`config.mk`:
```
export PLATFORM = ihp-sg13g2
export DESIGN_NAME = display_scanner_flat
export DESIGN_NICKNAME = d
export VERILOG_FILES = /design/src/rtl/display_scanner_pkg.sv /design/src/rtl/display_scanner_if.sv /design/src/rtl/display_scanner_scan_timer.sv /design/src/rtl/display_scanner.sv /design/src/flat_wrapper.sv
export SDC_FILE = /design/constraint.sdc
export NUM_CORES = 1
export LEC_CHECK = 0
export ABC_AREA = 1
export ABC_CLOCK_PERIOD_IN_PS = 1500
export BUFFER_PORTS_ARGS = -buffer_cell sg13g2_buf_2
export CAP_MARGIN = 25
export CELL_PAD_IN_SITES_DETAIL_PLACEMENT = 1
export CELL_PAD_IN_SITES_GLOBAL_PLACEMENT = 2
export CORE_MARGIN = 20
export CORE_UTILIZATION = 30
export DETAILED_ROUTE_END_ITERATION = 6
export GPL_ROUTABILITY_DRIVEN = 0
export PLACE_DENSITY_LB_ADDON = 0.1
export SLEW_MARGIN = 20
export SYNTH_ARGS = -nofsm -noshare
export SYNTH_HDL_FRONTEND = slang
export SYNTH_SLANG_ARGS = --single-unit
export TNS_END_PERCENT = 50
```
`constraint.sdc`:
```
create_clock -name clk -period 1.5 [get_ports clk]
set_clock_uncertainty 0.2 [all_clocks]
set_input_delay 0.075 -clock clk [delete_from_list [all_inputs] [get_ports clk]]
set_output_delay 0.075 -clock clk [all_outputs]
set_load 0.02 [all_outputs]
```
`src/rtl/display_scanner_pkg.sv`:
```
// display_pkg: shared game-state enum and 7-seg character codes for the display_scanner slice.
package display_pkg;
  typedef enum logic [2:0] {SECRET_J1, SECRET_J2, GUESS_J1, GUESS_J2, RESULT, FIM} state_t;
  localparam int CODE_W_DEF = 6;
  localparam logic [CODE_W_DEF-1:0] BLANK_CODE = 6'b100000;
  function automatic logic [CODE_W_DEF-1:0] glyph(input logic [3:0] g);
    return {1'b0, g, 1'b0};
  endfunction
  localparam logic [CODE_W_DEF-1:0] C_J = 6'b001011;
  localparam logic [CODE_W_DEF-1:0] C_S = glyph(4'd13);
  localparam logic [CODE_W_DEF-1:0] C_E = glyph(4'd7);
  localparam logic [CODE_W_DEF-1:0] C_T = glyph(4'd15);
  localparam logic [CODE_W_DEF-1:0] C_U = glyph(4'd14);
  localparam logic [CODE_W_DEF-1:0] C_P = glyph(4'd12);
  localparam logic [CODE_W_DEF-1:0] C_G = glyph(4'd6);
  localparam logic [CODE_W_DEF-1:0] C_B = glyph(4'd8);
  localparam logic [CODE_W_DEF-1:0] C_L = glyph(4'd9);
  localparam logic [CODE_W_DEF-1:0] C_Y = glyph(4'd4);
  localparam logic [CODE_W_DEF-1:0] C_O = glyph(4'd0);
  localparam logic [CODE_W_DEF-1:0] C_V = glyph(4'd10);
  localparam logic [CODE_W_DEF-1:0] C_A = glyph(4'd11);
endpackage

```
`src/rtl/display_scanner_if.sv`:
```
// display_scanner_if: frame-load handshake and scan outputs between display logic and the scanner.
interface display_scanner_if #(parameter int N_DIGITS = 8, parameter int CODE_W = 6);
  localparam int IW = $clog2(N_DIGITS);
  logic load;
  logic [N_DIGITS*CODE_W-1:0] codes_in;
  logic [N_DIGITS-1:0] blink_mask;
  logic load_ack;
  logic frame_start;
  logic [N_DIGITS-1:0] an_n;
  logic [CODE_W-1:0] code_out;
  logic [IW-1:0] digit_idx;
  modport master(output load, codes_in, blink_mask, input load_ack, frame_start, an_n, code_out, digit_idx);
  modport slave(input load, codes_in, blink_mask, output load_ack, frame_start, an_n, code_out, digit_idx);
endinterface

```
`src/rtl/display_scanner_scan_timer.sv`:
```
// scan_timer: refresh prescaler and digit index counter with slot/frame strobes.
module scan_timer #(
  parameter int N_DIGITS = 8,
  parameter int REFRESH_DIV = 100000
) (
  input  logic clk,
  input  logic rst_n,
  output logic [$clog2(N_DIGITS)-1:0] digit_idx,
  output logic slot_tick,
  output logic frame_wrap
);
  localparam int PW = $clog2(REFRESH_DIV);
  localparam int IW = $clog2(N_DIGITS);
  logic [PW-1:0] cnt;
  assign slot_tick = cnt == PW'(REFRESH_DIV - 1);
  assign frame_wrap = slot_tick && digit_idx == IW'(N_DIGITS - 1);
  always_ff @(posedge clk or negedge rst_n) begin
    if (!rst_n) begin
      cnt <= '0;
      digit_idx <= '0;
    end else begin
      cnt <= slot_tick ? '0 : cnt + 1'b1;
      if (slot_tick) digit_idx <= frame_wrap ? '0 : digit_idx + 1'b1;
    end
  end
endmodule

```
`src/rtl/display_scanner.sv`:
```
// display_scanner: tear-free double-buffered 7-seg scanner; define DISPLAY_BLINK_EN for per-digit blinking.
module display_scanner
  import display_pkg::*;
#(
  parameter int N_DIGITS = 8,
  parameter int CODE_W = CODE_W_DEF,
  parameter int REFRESH_DIV = 100000,
  parameter int BLINK_FRAMES = 64
) (
  input logic clk,
  input logic rst_n,
  display_scanner_if.slave bus
);
  localparam int IW = $clog2(N_DIGITS);
  localparam logic [CODE_W-1:0] BLANK = {1'b1, {(CODE_W-1){1'b0}}};
  logic [N_DIGITS-1:0][CODE_W-1:0] active, pending;
  logic pending_valid, slot_tick, frame_wrap, wrap, dark;
  logic [IW-1:0] idx;
  logic [CODE_W-1:0] cur;
  scan_timer #(.N_DIGITS(N_DIGITS), .REFRESH_DIV(REFRESH_DIV)) u_timer (
    .clk(clk), .rst_n(rst_n), .digit_idx(idx), .slot_tick(slot_tick), .frame_wrap(frame_wrap)
  );
  assign wrap = slot_tick & frame_wrap;
  assign cur = active[idx];
  assign bus.digit_idx = idx;
`ifdef DISPLAY_BLINK_EN
  localparam int FW = $clog2(BLINK_FRAMES + 1);
  logic [FW-1:0] fcnt;
  logic phase_on, last;
  assign last = fcnt == FW'(BLINK_FRAMES - 1);
  always_ff @(posedge clk or negedge rst_n) begin
    if (!rst_n) begin
      fcnt <= '0;
      phase_on <= 1'b1;
    end else if (wrap) begin
      fcnt <= last ? '0 : fcnt + 1'b1;
      if (last) phase_on <= ~phase_on;
    end
  end
  assign dark = cur[CODE_W-1] | (bus.blink_mask[idx] & ~phase_on);
`else
  wire unused_mask = ^bus.blink_mask;
  assign dark = cur[CODE_W-1];
`endif
  always_ff @(posedge clk or negedge rst_n) begin
    if (!rst_n) begin
      active <= {N_DIGITS{BLANK}};
      pending <= {N_DIGITS{BLANK}};
      pending_valid <= 1'b0;
      bus.load_ack <= 1'b0;
      bus.frame_start <= 1'b0;
      bus.an_n <= '1;
      bus.code_out <= BLANK;
    end else begin
      bus.load_ack <= wrap && (bus.load || pending_valid);
      bus.frame_start <= wrap;
      // a load landing on the wrap cycle skips the pending stage entirely
      if (wrap && bus.load) begin
        active <= bus.codes_in;
        pending_valid <= 1'b0;
      end else if (wrap && pending_valid) begin
        active <= pending;
        pending_valid <= 1'b0;
      end else if (bus.load) begin
        pending <= bus.codes_in;
        pending_valid <= 1'b1;
      end
      bus.code_out <= cur;
      bus.an_n <= dark ? '1 : ~(N_DIGITS'(1) << idx);
    end
  end
endmodule

```
`src/flat_wrapper.sv`:
```
// flat-port wrapper written by rule: the top's interface ports become plain ports
module display_scanner_flat import display_pkg::*;
#(
  parameter int N_DIGITS = 8,
  parameter int CODE_W = CODE_W_DEF,
  parameter int REFRESH_DIV = 100000,
  parameter int BLINK_FRAMES = 64
)
  (clk, rst_n, bus_load, bus_codes_in, bus_blink_mask, bus_load_ack, bus_frame_start, bus_an_n, bus_code_out, bus_digit_idx);
  display_scanner_if #(.N_DIGITS(N_DIGITS), .CODE_W(CODE_W)) bus_i ();
  input logic clk;
  input logic rst_n;
  input wire logic [$bits(bus_i.load)-1:0] bus_load;
  input wire logic [$bits(bus_i.codes_in)-1:0] bus_codes_in;
  input wire logic [$bits(bus_i.blink_mask)-1:0] bus_blink_mask;
  output wire logic [$bits(bus_i.load_ack)-1:0] bus_load_ack;
  output wire logic [$bits(bus_i.frame_start)-1:0] bus_frame_start;
  output wire logic [$bits(bus_i.an_n)-1:0] bus_an_n;
  output wire logic [$bits(bus_i.code_out)-1:0] bus_code_out;
  output wire logic [$bits(bus_i.digit_idx)-1:0] bus_digit_idx;
  assign bus_i.load = bus_load;
  assign bus_i.codes_in = bus_codes_in;
  assign bus_i.blink_mask = bus_blink_mask;
  assign bus_load_ack = bus_i.load_ack;
  assign bus_frame_start = bus_i.frame_start;
  assign bus_an_n = bus_i.an_n;
  assign bus_code_out = bus_i.code_out;
  assign bus_digit_idx = bus_i.digit_idx;
  display_scanner #(.N_DIGITS(N_DIGITS), .CODE_W(CODE_W), .REFRESH_DIV(REFRESH_DIV), .BLINK_FRAMES(BLINK_FRAMES)) u_core (.clk(clk), .rst_n(rst_n), .bus(bus_i));
endmodule
```
Word-level counts from Yosys, hierarchy flattened
Index checks and enable logic that the tools add are counted.
{ "totals": {"reg_bits": 133, "input_bits": 59, "output_inout_bits": 19, "wordCells": 51} }
{ "op_classes": {"n_addsub": 2, "n_lt_le_gt_ge": 1, "n_eq_ne": 2, "n_shift": 1, "muxes": 10, "bitwise": 4, "n_reduce_logical": 8} }
{ "ops": {"columns": ["op", "n"], "rows": [
  ["48-bit two-way mux", 2],
  ["6-bit binary-select mux with 3-bit select", 1],
  ["17-bit by 1-bit adder with 17-bit output, second input constant", 1],
  ["17-bit == test, second input constant", 1],
  ["17-bit two-way mux", 1],
  ["8-bit two-way mux", 1],
  ["8-bit NOT", 1],
  ["1-bit by 3-bit << shifter with 8-bit output, first input constant", 1],
  ["6-bit two-way mux", 1],
  ["1-bit logical AND", 4],
  ["3-bit by 4-bit < comparator with 1-bit output, second input constant", 1],
  ["3-bit by 1-bit adder with 3-bit output, second input constant", 1],
  ["3-bit == test, second input constant", 1],
  ["1-bit two-way mux", 3],
  ["3-bit two-way mux", 1],
  ["3-bit AND reduction", 1],
  ["3-bit nonzero test", 1],
  ["1-bit NOT", 2],
  ["2-bit nonzero test", 1],
  ["1-bit AND", 1],
  ["1-bit logical OR", 1]
]} }

Logic depth before layout (Yosys ltp)
Gate-level depths: netlist of run 1.
{ "depth": {"ltp_word": 6, "depth_mapped": 12, "depth_no_buf": 10} }

Hierarchy
Synthesis of run 1 repeated with hierarchy kept, for this count alone.
{ "hier_totals": {"cells_unflattened": 618, "area_unflattened_um2": 11314.6} }
{ "by_module_without_submodules": {"columns": ["mod", "n_inst", "cells_per_inst", "area_each_um2", "seq_area_each_um2"], "rows": [
  ["display_scanner", 1, 524, 9652.6, 5535.7],
  ["scan_timer", 1, 94, 1662.0, 979.8]
]} }

Worst setup path before layout of run 1
No wires, ideal clock.
{ "synth_path": {"kind": "register -> register", "from": "register u_core.u_timer.cnt[0]", "to": "register u_core.u_timer.cnt[16]", "setup_time_ns": 0.119, "t_arrival_ns": 1.340, "t_required_ns": 1.181, "path_slack_ns": -0.159, "stages_incl_launch_ff": 10, "n_path_buf": 0, "synth_period_minus_slack_ns": 1.659, "path_cell_list": "dfrbpq_1 -> nand2_2 -> nor3_2 -> nand4_1 -> nor3_2 -> nand4_1 -> nor3_2 -> nand3_1 -> nand2_1 -> nor2b_2"} }
{ "synth_between": {"elab_chain_len": 2, "word_cells_on_any_way": 3, "classes_between": "1 x add/sub; 1 x eq/ne; 1 x mux"} }
{ "synth_rtl": {"columns": ["element", "line_no", "rtl"], "rows": [
  ["start, declared", "display_scanner_scan_timer.sv:14", "logic [PW-1:0] cnt;"],
  ["start signal, assigned", "display_scanner_scan_timer.sv:22", "cnt <= slot_tick ? '0 : cnt + 1'b1;"],
  ["17-bit by 1-bit adder with 17-bit output / 17-bit == test (equally long branches)", "display_scanner_scan_timer.sv:22, display_scanner_scan_timer.sv:15", null],
  ["17-bit two-way mux (*)", "display_scanner_scan_timer.sv:22", null]
]} }
Every way passes the cells marked *; elsewhere a longest branch is shown, timed or not.
A chain may end at the register's enable or synchronous reset.

Worst setup path in the final report of run 1
{ "layout_path": {"from": "register u_core.u_timer.cnt[6]", "to": "register u_core.active[6] in the netlist's numbering"} }
{ "layout_between": {"elab_chain_len": 5, "word_cells_on_any_way": 7, "classes_between": "1 x eq/ne; 1 x mux; 1 x bitwise; 4 x reduce/logical"} }
{ "layout_rtl": {"columns": ["element", "line_no", "rtl"], "rows": [
  ["17-bit == test (*)", "display_scanner_scan_timer.sv:15", "assign slot_tick = cnt == PW'(REFRESH_DIV - 1);"],
  ["1-bit logical AND", "display_scanner_scan_timer.sv:16", "assign frame_wrap = slot_tick && digit_idx == IW'(N_DIGITS - 1);"],
  ["1-bit AND (*)", "display_scanner.sv:23", "assign wrap = slot_tick & frame_wrap;"],
  ["1-bit logical AND, on equally long branches", "display_scanner.sv:58, display_scanner.sv:61", null],
  ["48-bit two-way mux / 2-bit nonzero test (equally long branches)", null, null],
  ["end signal, assigned", "display_scanner.sv:47", "active <= {N_DIGITS{BLANK}};"],
  ["end signal, assigned", "display_scanner.sv:59", "active <= bus.codes_in;"],
  ["end signal, assigned", "display_scanner.sv:62", "active <= pending;"],
  ["end, declared", "display_scanner.sv:16", "logic [N_DIGITS-1:0][CODE_W-1:0] active, pending;"]
]} }
Marked as above.

==> metrics.txt, run 1 <==
antenna viol nets, final 0; unrepaired setup endpoints after global routing yes; # Taps 0; row count 49; WL Metal4 between 150 and 200 µm; number of global-route vias before repair approximately 6,000; total track usage under 10%; CTS tree done; Critical Path End Type flop; DRT iter0 DRCs about 160; DR pass1 iterations 4; power density over the cells 625 mW/mm²; DRC 0; initial antenna violation count 0; clk sinks 133; Finished Layout Cells 903; io pins 78; Crit path required time 1530 ps; max-cap viol count 0; DRT Metal2 WL 13,700 µm; Synth area leaders dfrbpq_1 (61%), o21ai_1 (8.4%), mux2_1 (5.7%); Hold WS about 24 ps; share of cells above drive strength 1 28.1%; Layout area overhead 48.3%; CP Class reg2reg; vias 5,114; Syn Area/Cell 18.1 µm²; Final WS setup -151 ps; critical path fanouts, max 8; Post-Synthesis Cells 595; WP data arrival roughly 1700 ps; DR WL/cell 28.5 µm; cells on worst reg2reg path 12; CTS root buffer buf_8; top sig layer Metal4; Remaining Overflow, GRT 0; first-pass GRT wire length 40,200 µm; headroom to the max-slew limit about nine tenths; dpl cells 774; Core Area approximately 0.035 mm²; status complete, but fails checks; crit start category flop; count of cell types in the netlist 27; net count after synthesis ~650; Syn Std Cell Area 0.0108 mm²; Pleak between 1000 and 1500 nW; worst slew pin tran 262 ps; Synth area leader dfrbpq_1; die span in y 229 µm; largest net degree at the start of global routing 17; failing checks fanout limit, setup timing; Hold Path Cell Cnt 3; Worst VDD drop 0.00932 V; Final Max Tran Viols 0; Final Setup Violations 104; final total power 9.98 mW; max-fanout violation count 1; post-route minimum period 1650 ps; sequential share of the synthesized area 60.5%; Final Hold Viols 0; Tcrit/Tclk final 110%; Max H-tree Level 5; fin nets 959; Initial Util between 30% and 40%; largest buffer count on any clock path 3; n_diodes 0; post-synthesis register bit count 133; CTS buffer count 49; Synth top area share 60.5%; YS warnings 1; Achievable Freq 606 MHz; class of the worst hold path in2reg; clk slew on worst S/H paths 30 ps; DP HPWL 19,300 µm; DRT Wirelength 25,700 µm; post-DR vias/cell 5.66; die width 229 µm; clock latency on the worst-skew pair 370 ps; WL Metal3 about 12,000 µm; die area between 0.05 and 0.06 mm²; port buffer count 69
[metal layers]
metal | global-route usage [%] | vias up
Metal1 | - | 2744
Metal2 | 16.1 | 2341
Metal3 | 11.2 | 29
Metal4 | 0 | 0
Metal5 | 0 | -
[flip-flops by register name (all words and copies together), names as in the netlist]
| signal | count |
|---|---|
| u_core.active | 48 |
| u_core.pending | 48 |
| u_core.u_timer.cnt | 17 |
| u_core.bus.an_n | 8 |
| u_core.bus.code_out | 6 |
| u_core.u_timer.digit_idx | 3 |
| u_core.bus.frame_start | 1 |
| u_core.bus.load_ack | 1 |
| u_core.pending_valid | 1 |
[cell families (layout without fill, tap and decap cells)]
family                 after synthesis  in the layout  synth area share, %
XOR/XNOR                            10             10                 1.35
AND/OR/NAND/NOR                    190            190                 14.2
flip-flops                         133            133                 60.5
multiplexers                        34             34                 5.73
buffers and inverters               86            394                 5.48
AO/OA/AOI/OAI                      142            142                 12.8
[worst max-delay path, stage by stage, from the launching register on]
cell      delay (ps)
dfrbpq_1         170
inv_1             30
nand4_1          130
nor4_2           130
nand4_1          100
buf_2            120
nor2_2            70
nand2_2           80
a21oi_2           90
buf_8            120
buf_16            90
o21ai_1           50
o21ai_1          120
[worst paths after layout]
check,from,endpoint,slack [ps]
hold / removal,bus_codes_in[35],u_core.pending[35]$_DFFE_PN1P_,20
hold reg to reg,u_core.pending[11]$_DFFE_PN1P_,u_core.pending[11]$_DFFE_PN1P_,80
setup / recovery,u_core.u_timer.cnt[6]$_DFF_PN0_,u_core.active[6]$_DFFE_PN0P_,-150
max in group asynchronous,rst_n,u_core.pending[28]$_DFFE_PN0P_,470
setup reg to reg,u_core.u_timer.cnt[6]$_DFF_PN0_,u_core.active[6]$_DFFE_PN0P_,-150
min in group asynchronous,rst_n,u_core.pending[26]$_DFFE_PN0P_,120
[Yosys cell counts, drive strengths merged]
cell type	count
a21o	2
a21oi	17
a221oi	10
a22oi	13
and2	1
buf	35
dfrbpq	133
inv	51
mux2	34
nand2	80
nand2b	8
nand3	15
nand3b	1
nand4	6
nor2	58
nor2b	7
nor3	8
nor4	6
o21ai	100
xnor2	8
xor2	2
[metrics by stage]
stage	utilization, %	instance area (µm²)	TNS, ps	setup WS [ps]
after detailed placement	35.8	12600	-19620	-269
after CTS	45.3	15900	-10840	-177
after floorplan	-	10800	-7770	-158
final	45.6	16000	-8580	-151
after global placement	35.8	12600	-16290	-257
after global routing	45.6	16000	-22980	-303
[area by class of cell]
class	instances	area (µm²)
clock buffer	49	1500
clock inverter	5	27.2
sequential	133	6530
fill	2293	19100
inverter	51	290
timing repair buffer	289	3720
multi-input combinational	376	3900
[cells in the final DEF (no fill, tap or decap)]
cell type      count
xor2_1             2
nor4_1             1
mux2_1            34
nand2_2           12
nand4_1            6
buf_8             53
nor3_2             5
a21oi_1           12
and2_1             1
o21ai_1          100
xnor2_1            8
buf_16            32
a21o_1             2
nand3b_1           1
a22oi_1           13
nor4_2             5
a221oi_1          10
nor2b_2            1
nor3_1             3
nor2_2            28
buf_4              7
inv_2              7
buf_2             92
buf_1            102
dfrbpq_2           7
nand3_1           15
inv_1             49
nand2_1           68
nor2_1            30
dlygate4sd3_1     52
nand2b_1           8
dfrbpq_1         126
a21oi_2            5
nor2b_1            6
[repair_timing]
item | 4_1_cts | 5_1_grt
endpoints found under the setup margin | 103 | 114
hold buffers | 52 | 0
pin swaps | 39 | 32
resized for setup | 95 | 22
setup buffers | 26 | 6
endpoints found under the hold margin | 113 | 0
[power by group]
part	internal, mW	switching [mW]	total, mW
clock network	3.17	1.32	4.49
registers	4.91	0.0754	4.99
logic	0.296	0.205	0.501
Power figures use the tool's default switching activity.
==> run 2: changes to the inputs <==
Settings changed: CORE_MARGIN 20 to not set, HOLD_SLACK_MARGIN set to 0.08.
==> run 2 against run 1 <==
The flow finishes with violations (hold timing, fanout limit, setup timing). Clock-buffer cell count unchanged. First-iteration DRC count increased by 30%. Final cell count increased by 6.5%. Largest power group unchanged. Critical path depth decreased by 1.
==> metrics.txt, run 2 (synthesis results as in run 1) <==
Crit path required time 1560 ps (was 1530 ps); largest net degree at the start of global routing 17 (unchanged); Hold WS -91.4 ps (was 23.7 ps); Critical Path End Type flop (unchanged); Final WS setup -276 ps (was -151 ps); largest buffer count on any clock path 3 (unchanged); # Taps 0 (unchanged); CP Class reg2reg (unchanged); die span in y 224 µm (was 229 µm); Final Setup Violations 105 (was 104); port buffer count 69 (unchanged); DRC 0 (unchanged); failing checks hold timing, fanout limit, setup timing (was fanout limit, setup timing); Pleak 1210 nW (was 1260 nW); total track usage 7.18% (was 6.69%); WP data arrival 1830 ps (was 1680 ps); unrepaired setup endpoints after global routing yes (unchanged); Post-CTS Hold Buffers 95 (was 52); CTS root buffer buf_8 (unchanged); n_diodes 0 (unchanged); Layout area overhead 56.7% (was 48.3%); post-DR vias/cell 5.57 (was 5.66); most common cell after layout, fill and taps aside dfrbpq_1 (unchanged); commonest cells after routing, fill and taps aside dfrbpq_1 (128), buf_1 (109), o21ai_1 (100) (was dfrbpq_1 (126), buf_1 (102), o21ai_1 (100)); max-fanout violation count 1 (unchanged); pre-CTS WS -269 ps (about the same); fin nets 1,018 (was 959); share of cells above drive strength 1 28.5% (was 28.1%); Initial Util 30.7% (unchanged); Achievable Freq 563 MHz (was 606 MHz); power density over the cells 594 mW/mm² (was 625 mW/mm²); top flop regs u_core.active (48), u_core.pending (48), u_core.u_timer.cnt (17) (unchanged); worst slew pin tran 293 ps (was 262 ps); final total power 10.0 mW (was 9.98 mW); max-cap viol count 0 (unchanged); DR WL/cell 28.1 µm (was 28.5 µm); DR pass1 iterations 4 (unchanged); Reg area 0.00652 mm² (was 0.00653 mm²); CTS buffer count 49 (unchanged); DP HPWL 19,000 µm (was 19,300 µm); crit start category flop (unchanged); clock latency on the worst-skew pair 380 ps (was 370 ps); post-route minimum period 1780 ps (was 1650 ps); Worst VDD drop 0.0191 V (was 0.00932 V); io pins 78 (unchanged); first-pass GRT wire length 41,900 µm (was 40,200 µm); area of the multi-input gates 0.00395 mm² (was 0.00390 mm²); Core Area 0.0350 mm² (unchanged); Filler Cell Count 2,269 (was 2,293); class of the worst hold path in2reg (unchanged); antenna viol nets, final 0 (unchanged); Tcrit/Tclk final 118% (was 110%); Final Hold Viols 25 (was 0); die area 0.0504 mm² (was 0.0527 mm²); Remaining Overflow, GRT 0 (unchanged); row count 49 (unchanged); critical path fanouts, max 6 (was 8); vias 5,357 (was 5,114); die width 224 µm (was 229 µm); CTS tree done (unchanged); clk sinks 133 (unchanged); Max H-tree Level 5 (unchanged); status complete, but fails checks (unchanged); DRT Wirelength 27,000 µm (was 25,700 µm); Final Max Tran Viols 0 (unchanged); DRT iter0 DRCs 203 (was 156); clk slew on worst S/H paths 20 ps (was 30 ps); headroom to the max-slew limit 88.3% (was 89.6%); number of global-route vias before repair 6,022 (was 5,884); initial antenna violation count 0 (unchanged)
==> run 2: cell count changes in the layout (fill, tap and decap cells not counted), moves of 2 or more <==
| cell | change |
|---|---|
| dlygate4sd3_1 | +43 |
| buf_2 | +5 |
| nor2_2 | +2 |
| dfrbpq_2 | -2 |
| nand2_1 | -9 |
| buf_16 | -3 |
| buf_8 | +9 |
| nand2_2 | +9 |
| buf_4 | -2 |
| dfrbpq_1 | +2 |
| buf_1 | +7 |
| nor2_1 | -2 |
==> run 2: area by class of cell <==
type	count	area share, %
clock buffers	49	8.91
clock inverters	5	0.161
inverters	51	1.80
multi-input cells	376	23.4
flip-flops and latches	133	38.7
repair buffers	348	27.1
==> run 2: power breakdown <==
group	switching, mW	total [mW]	internal, mW
Sequential	0.0771	4.99	4.91
Combinational	0.218	0.570	0.352
Clock	1.30	4.47	3.17
==> run 2: what timing repair did <==
| item | CTS | global route |
|---|---|---|
| resized for setup | 111 | 42 |
| setup buffers | 28 | 19 |
| hold endpoints to repair | 127 | 66 |
| setup endpoints to repair | 103 | 123 |
| pin swaps | 34 | 20 |
==> run 2: final timing paths <==
kind / startpoint / end / slack [ps] / cells after the start
max in group asynchronous: rst_n / u_core.active[34]$_DFFE_PN0P_ / 470 / 4
worst min-delay path: bus_load / u_core.pending[46]$_DFFE_PN0P_ / -90 / 4
worst max-delay path: u_core.u_timer.cnt[2]$_DFF_PN0_ / u_core.u_timer.cnt[16]$_DFF_PN0_ / -280 / 11
worst max register to register: u_core.u_timer.cnt[2]$_DFF_PN0_ / u_core.u_timer.cnt[16]$_DFF_PN0_ / -280 / 11
worst min register to register: u_core.pending[5]$_DFFE_PN1P_ / u_core.pending[5]$_DFFE_PN1P_ / 90 / 2
min in group asynchronous: rst_n / u_core.pending_valid$_DFFE_PN0P_ / 250 / 3
==> run 2: stage by stage <==
stage          instances  area [µm²]  util, %  TNS [ps]
6_report             962       16900     48.2    -15690
3_5_place_dp         773       12400     35.5    -20560
5_1_grt              962       16900     48.2    -33110
4_1_cts              950       16600     47.3    -14230
2_1_floorplan        595       10800        -     -7770
3_3_place_gp         773       12400     35.5    -14650
==> run 2: metal layers <==
metal   global-route usage [%]  up-vias  wire length [µm]
Metal1                       -     2851                 -
Metal2                    17.9     2469             15000
Metal3                    11.5       37             11800
Metal4                       0        0               153
Metal5                       0        -                 0
==> run 2: worst max-delay path: stages (launching register included) <==
cell and delay, ps:
dfrbpq_1 190, inv_2 40, nor3_2 130, buf_8 110, nand4_1 140, nor3_2 140, nand4_1 110, buf_2 110
nor3_2 130, nand3_1 170, nand2_1 80, nor2b_2 110
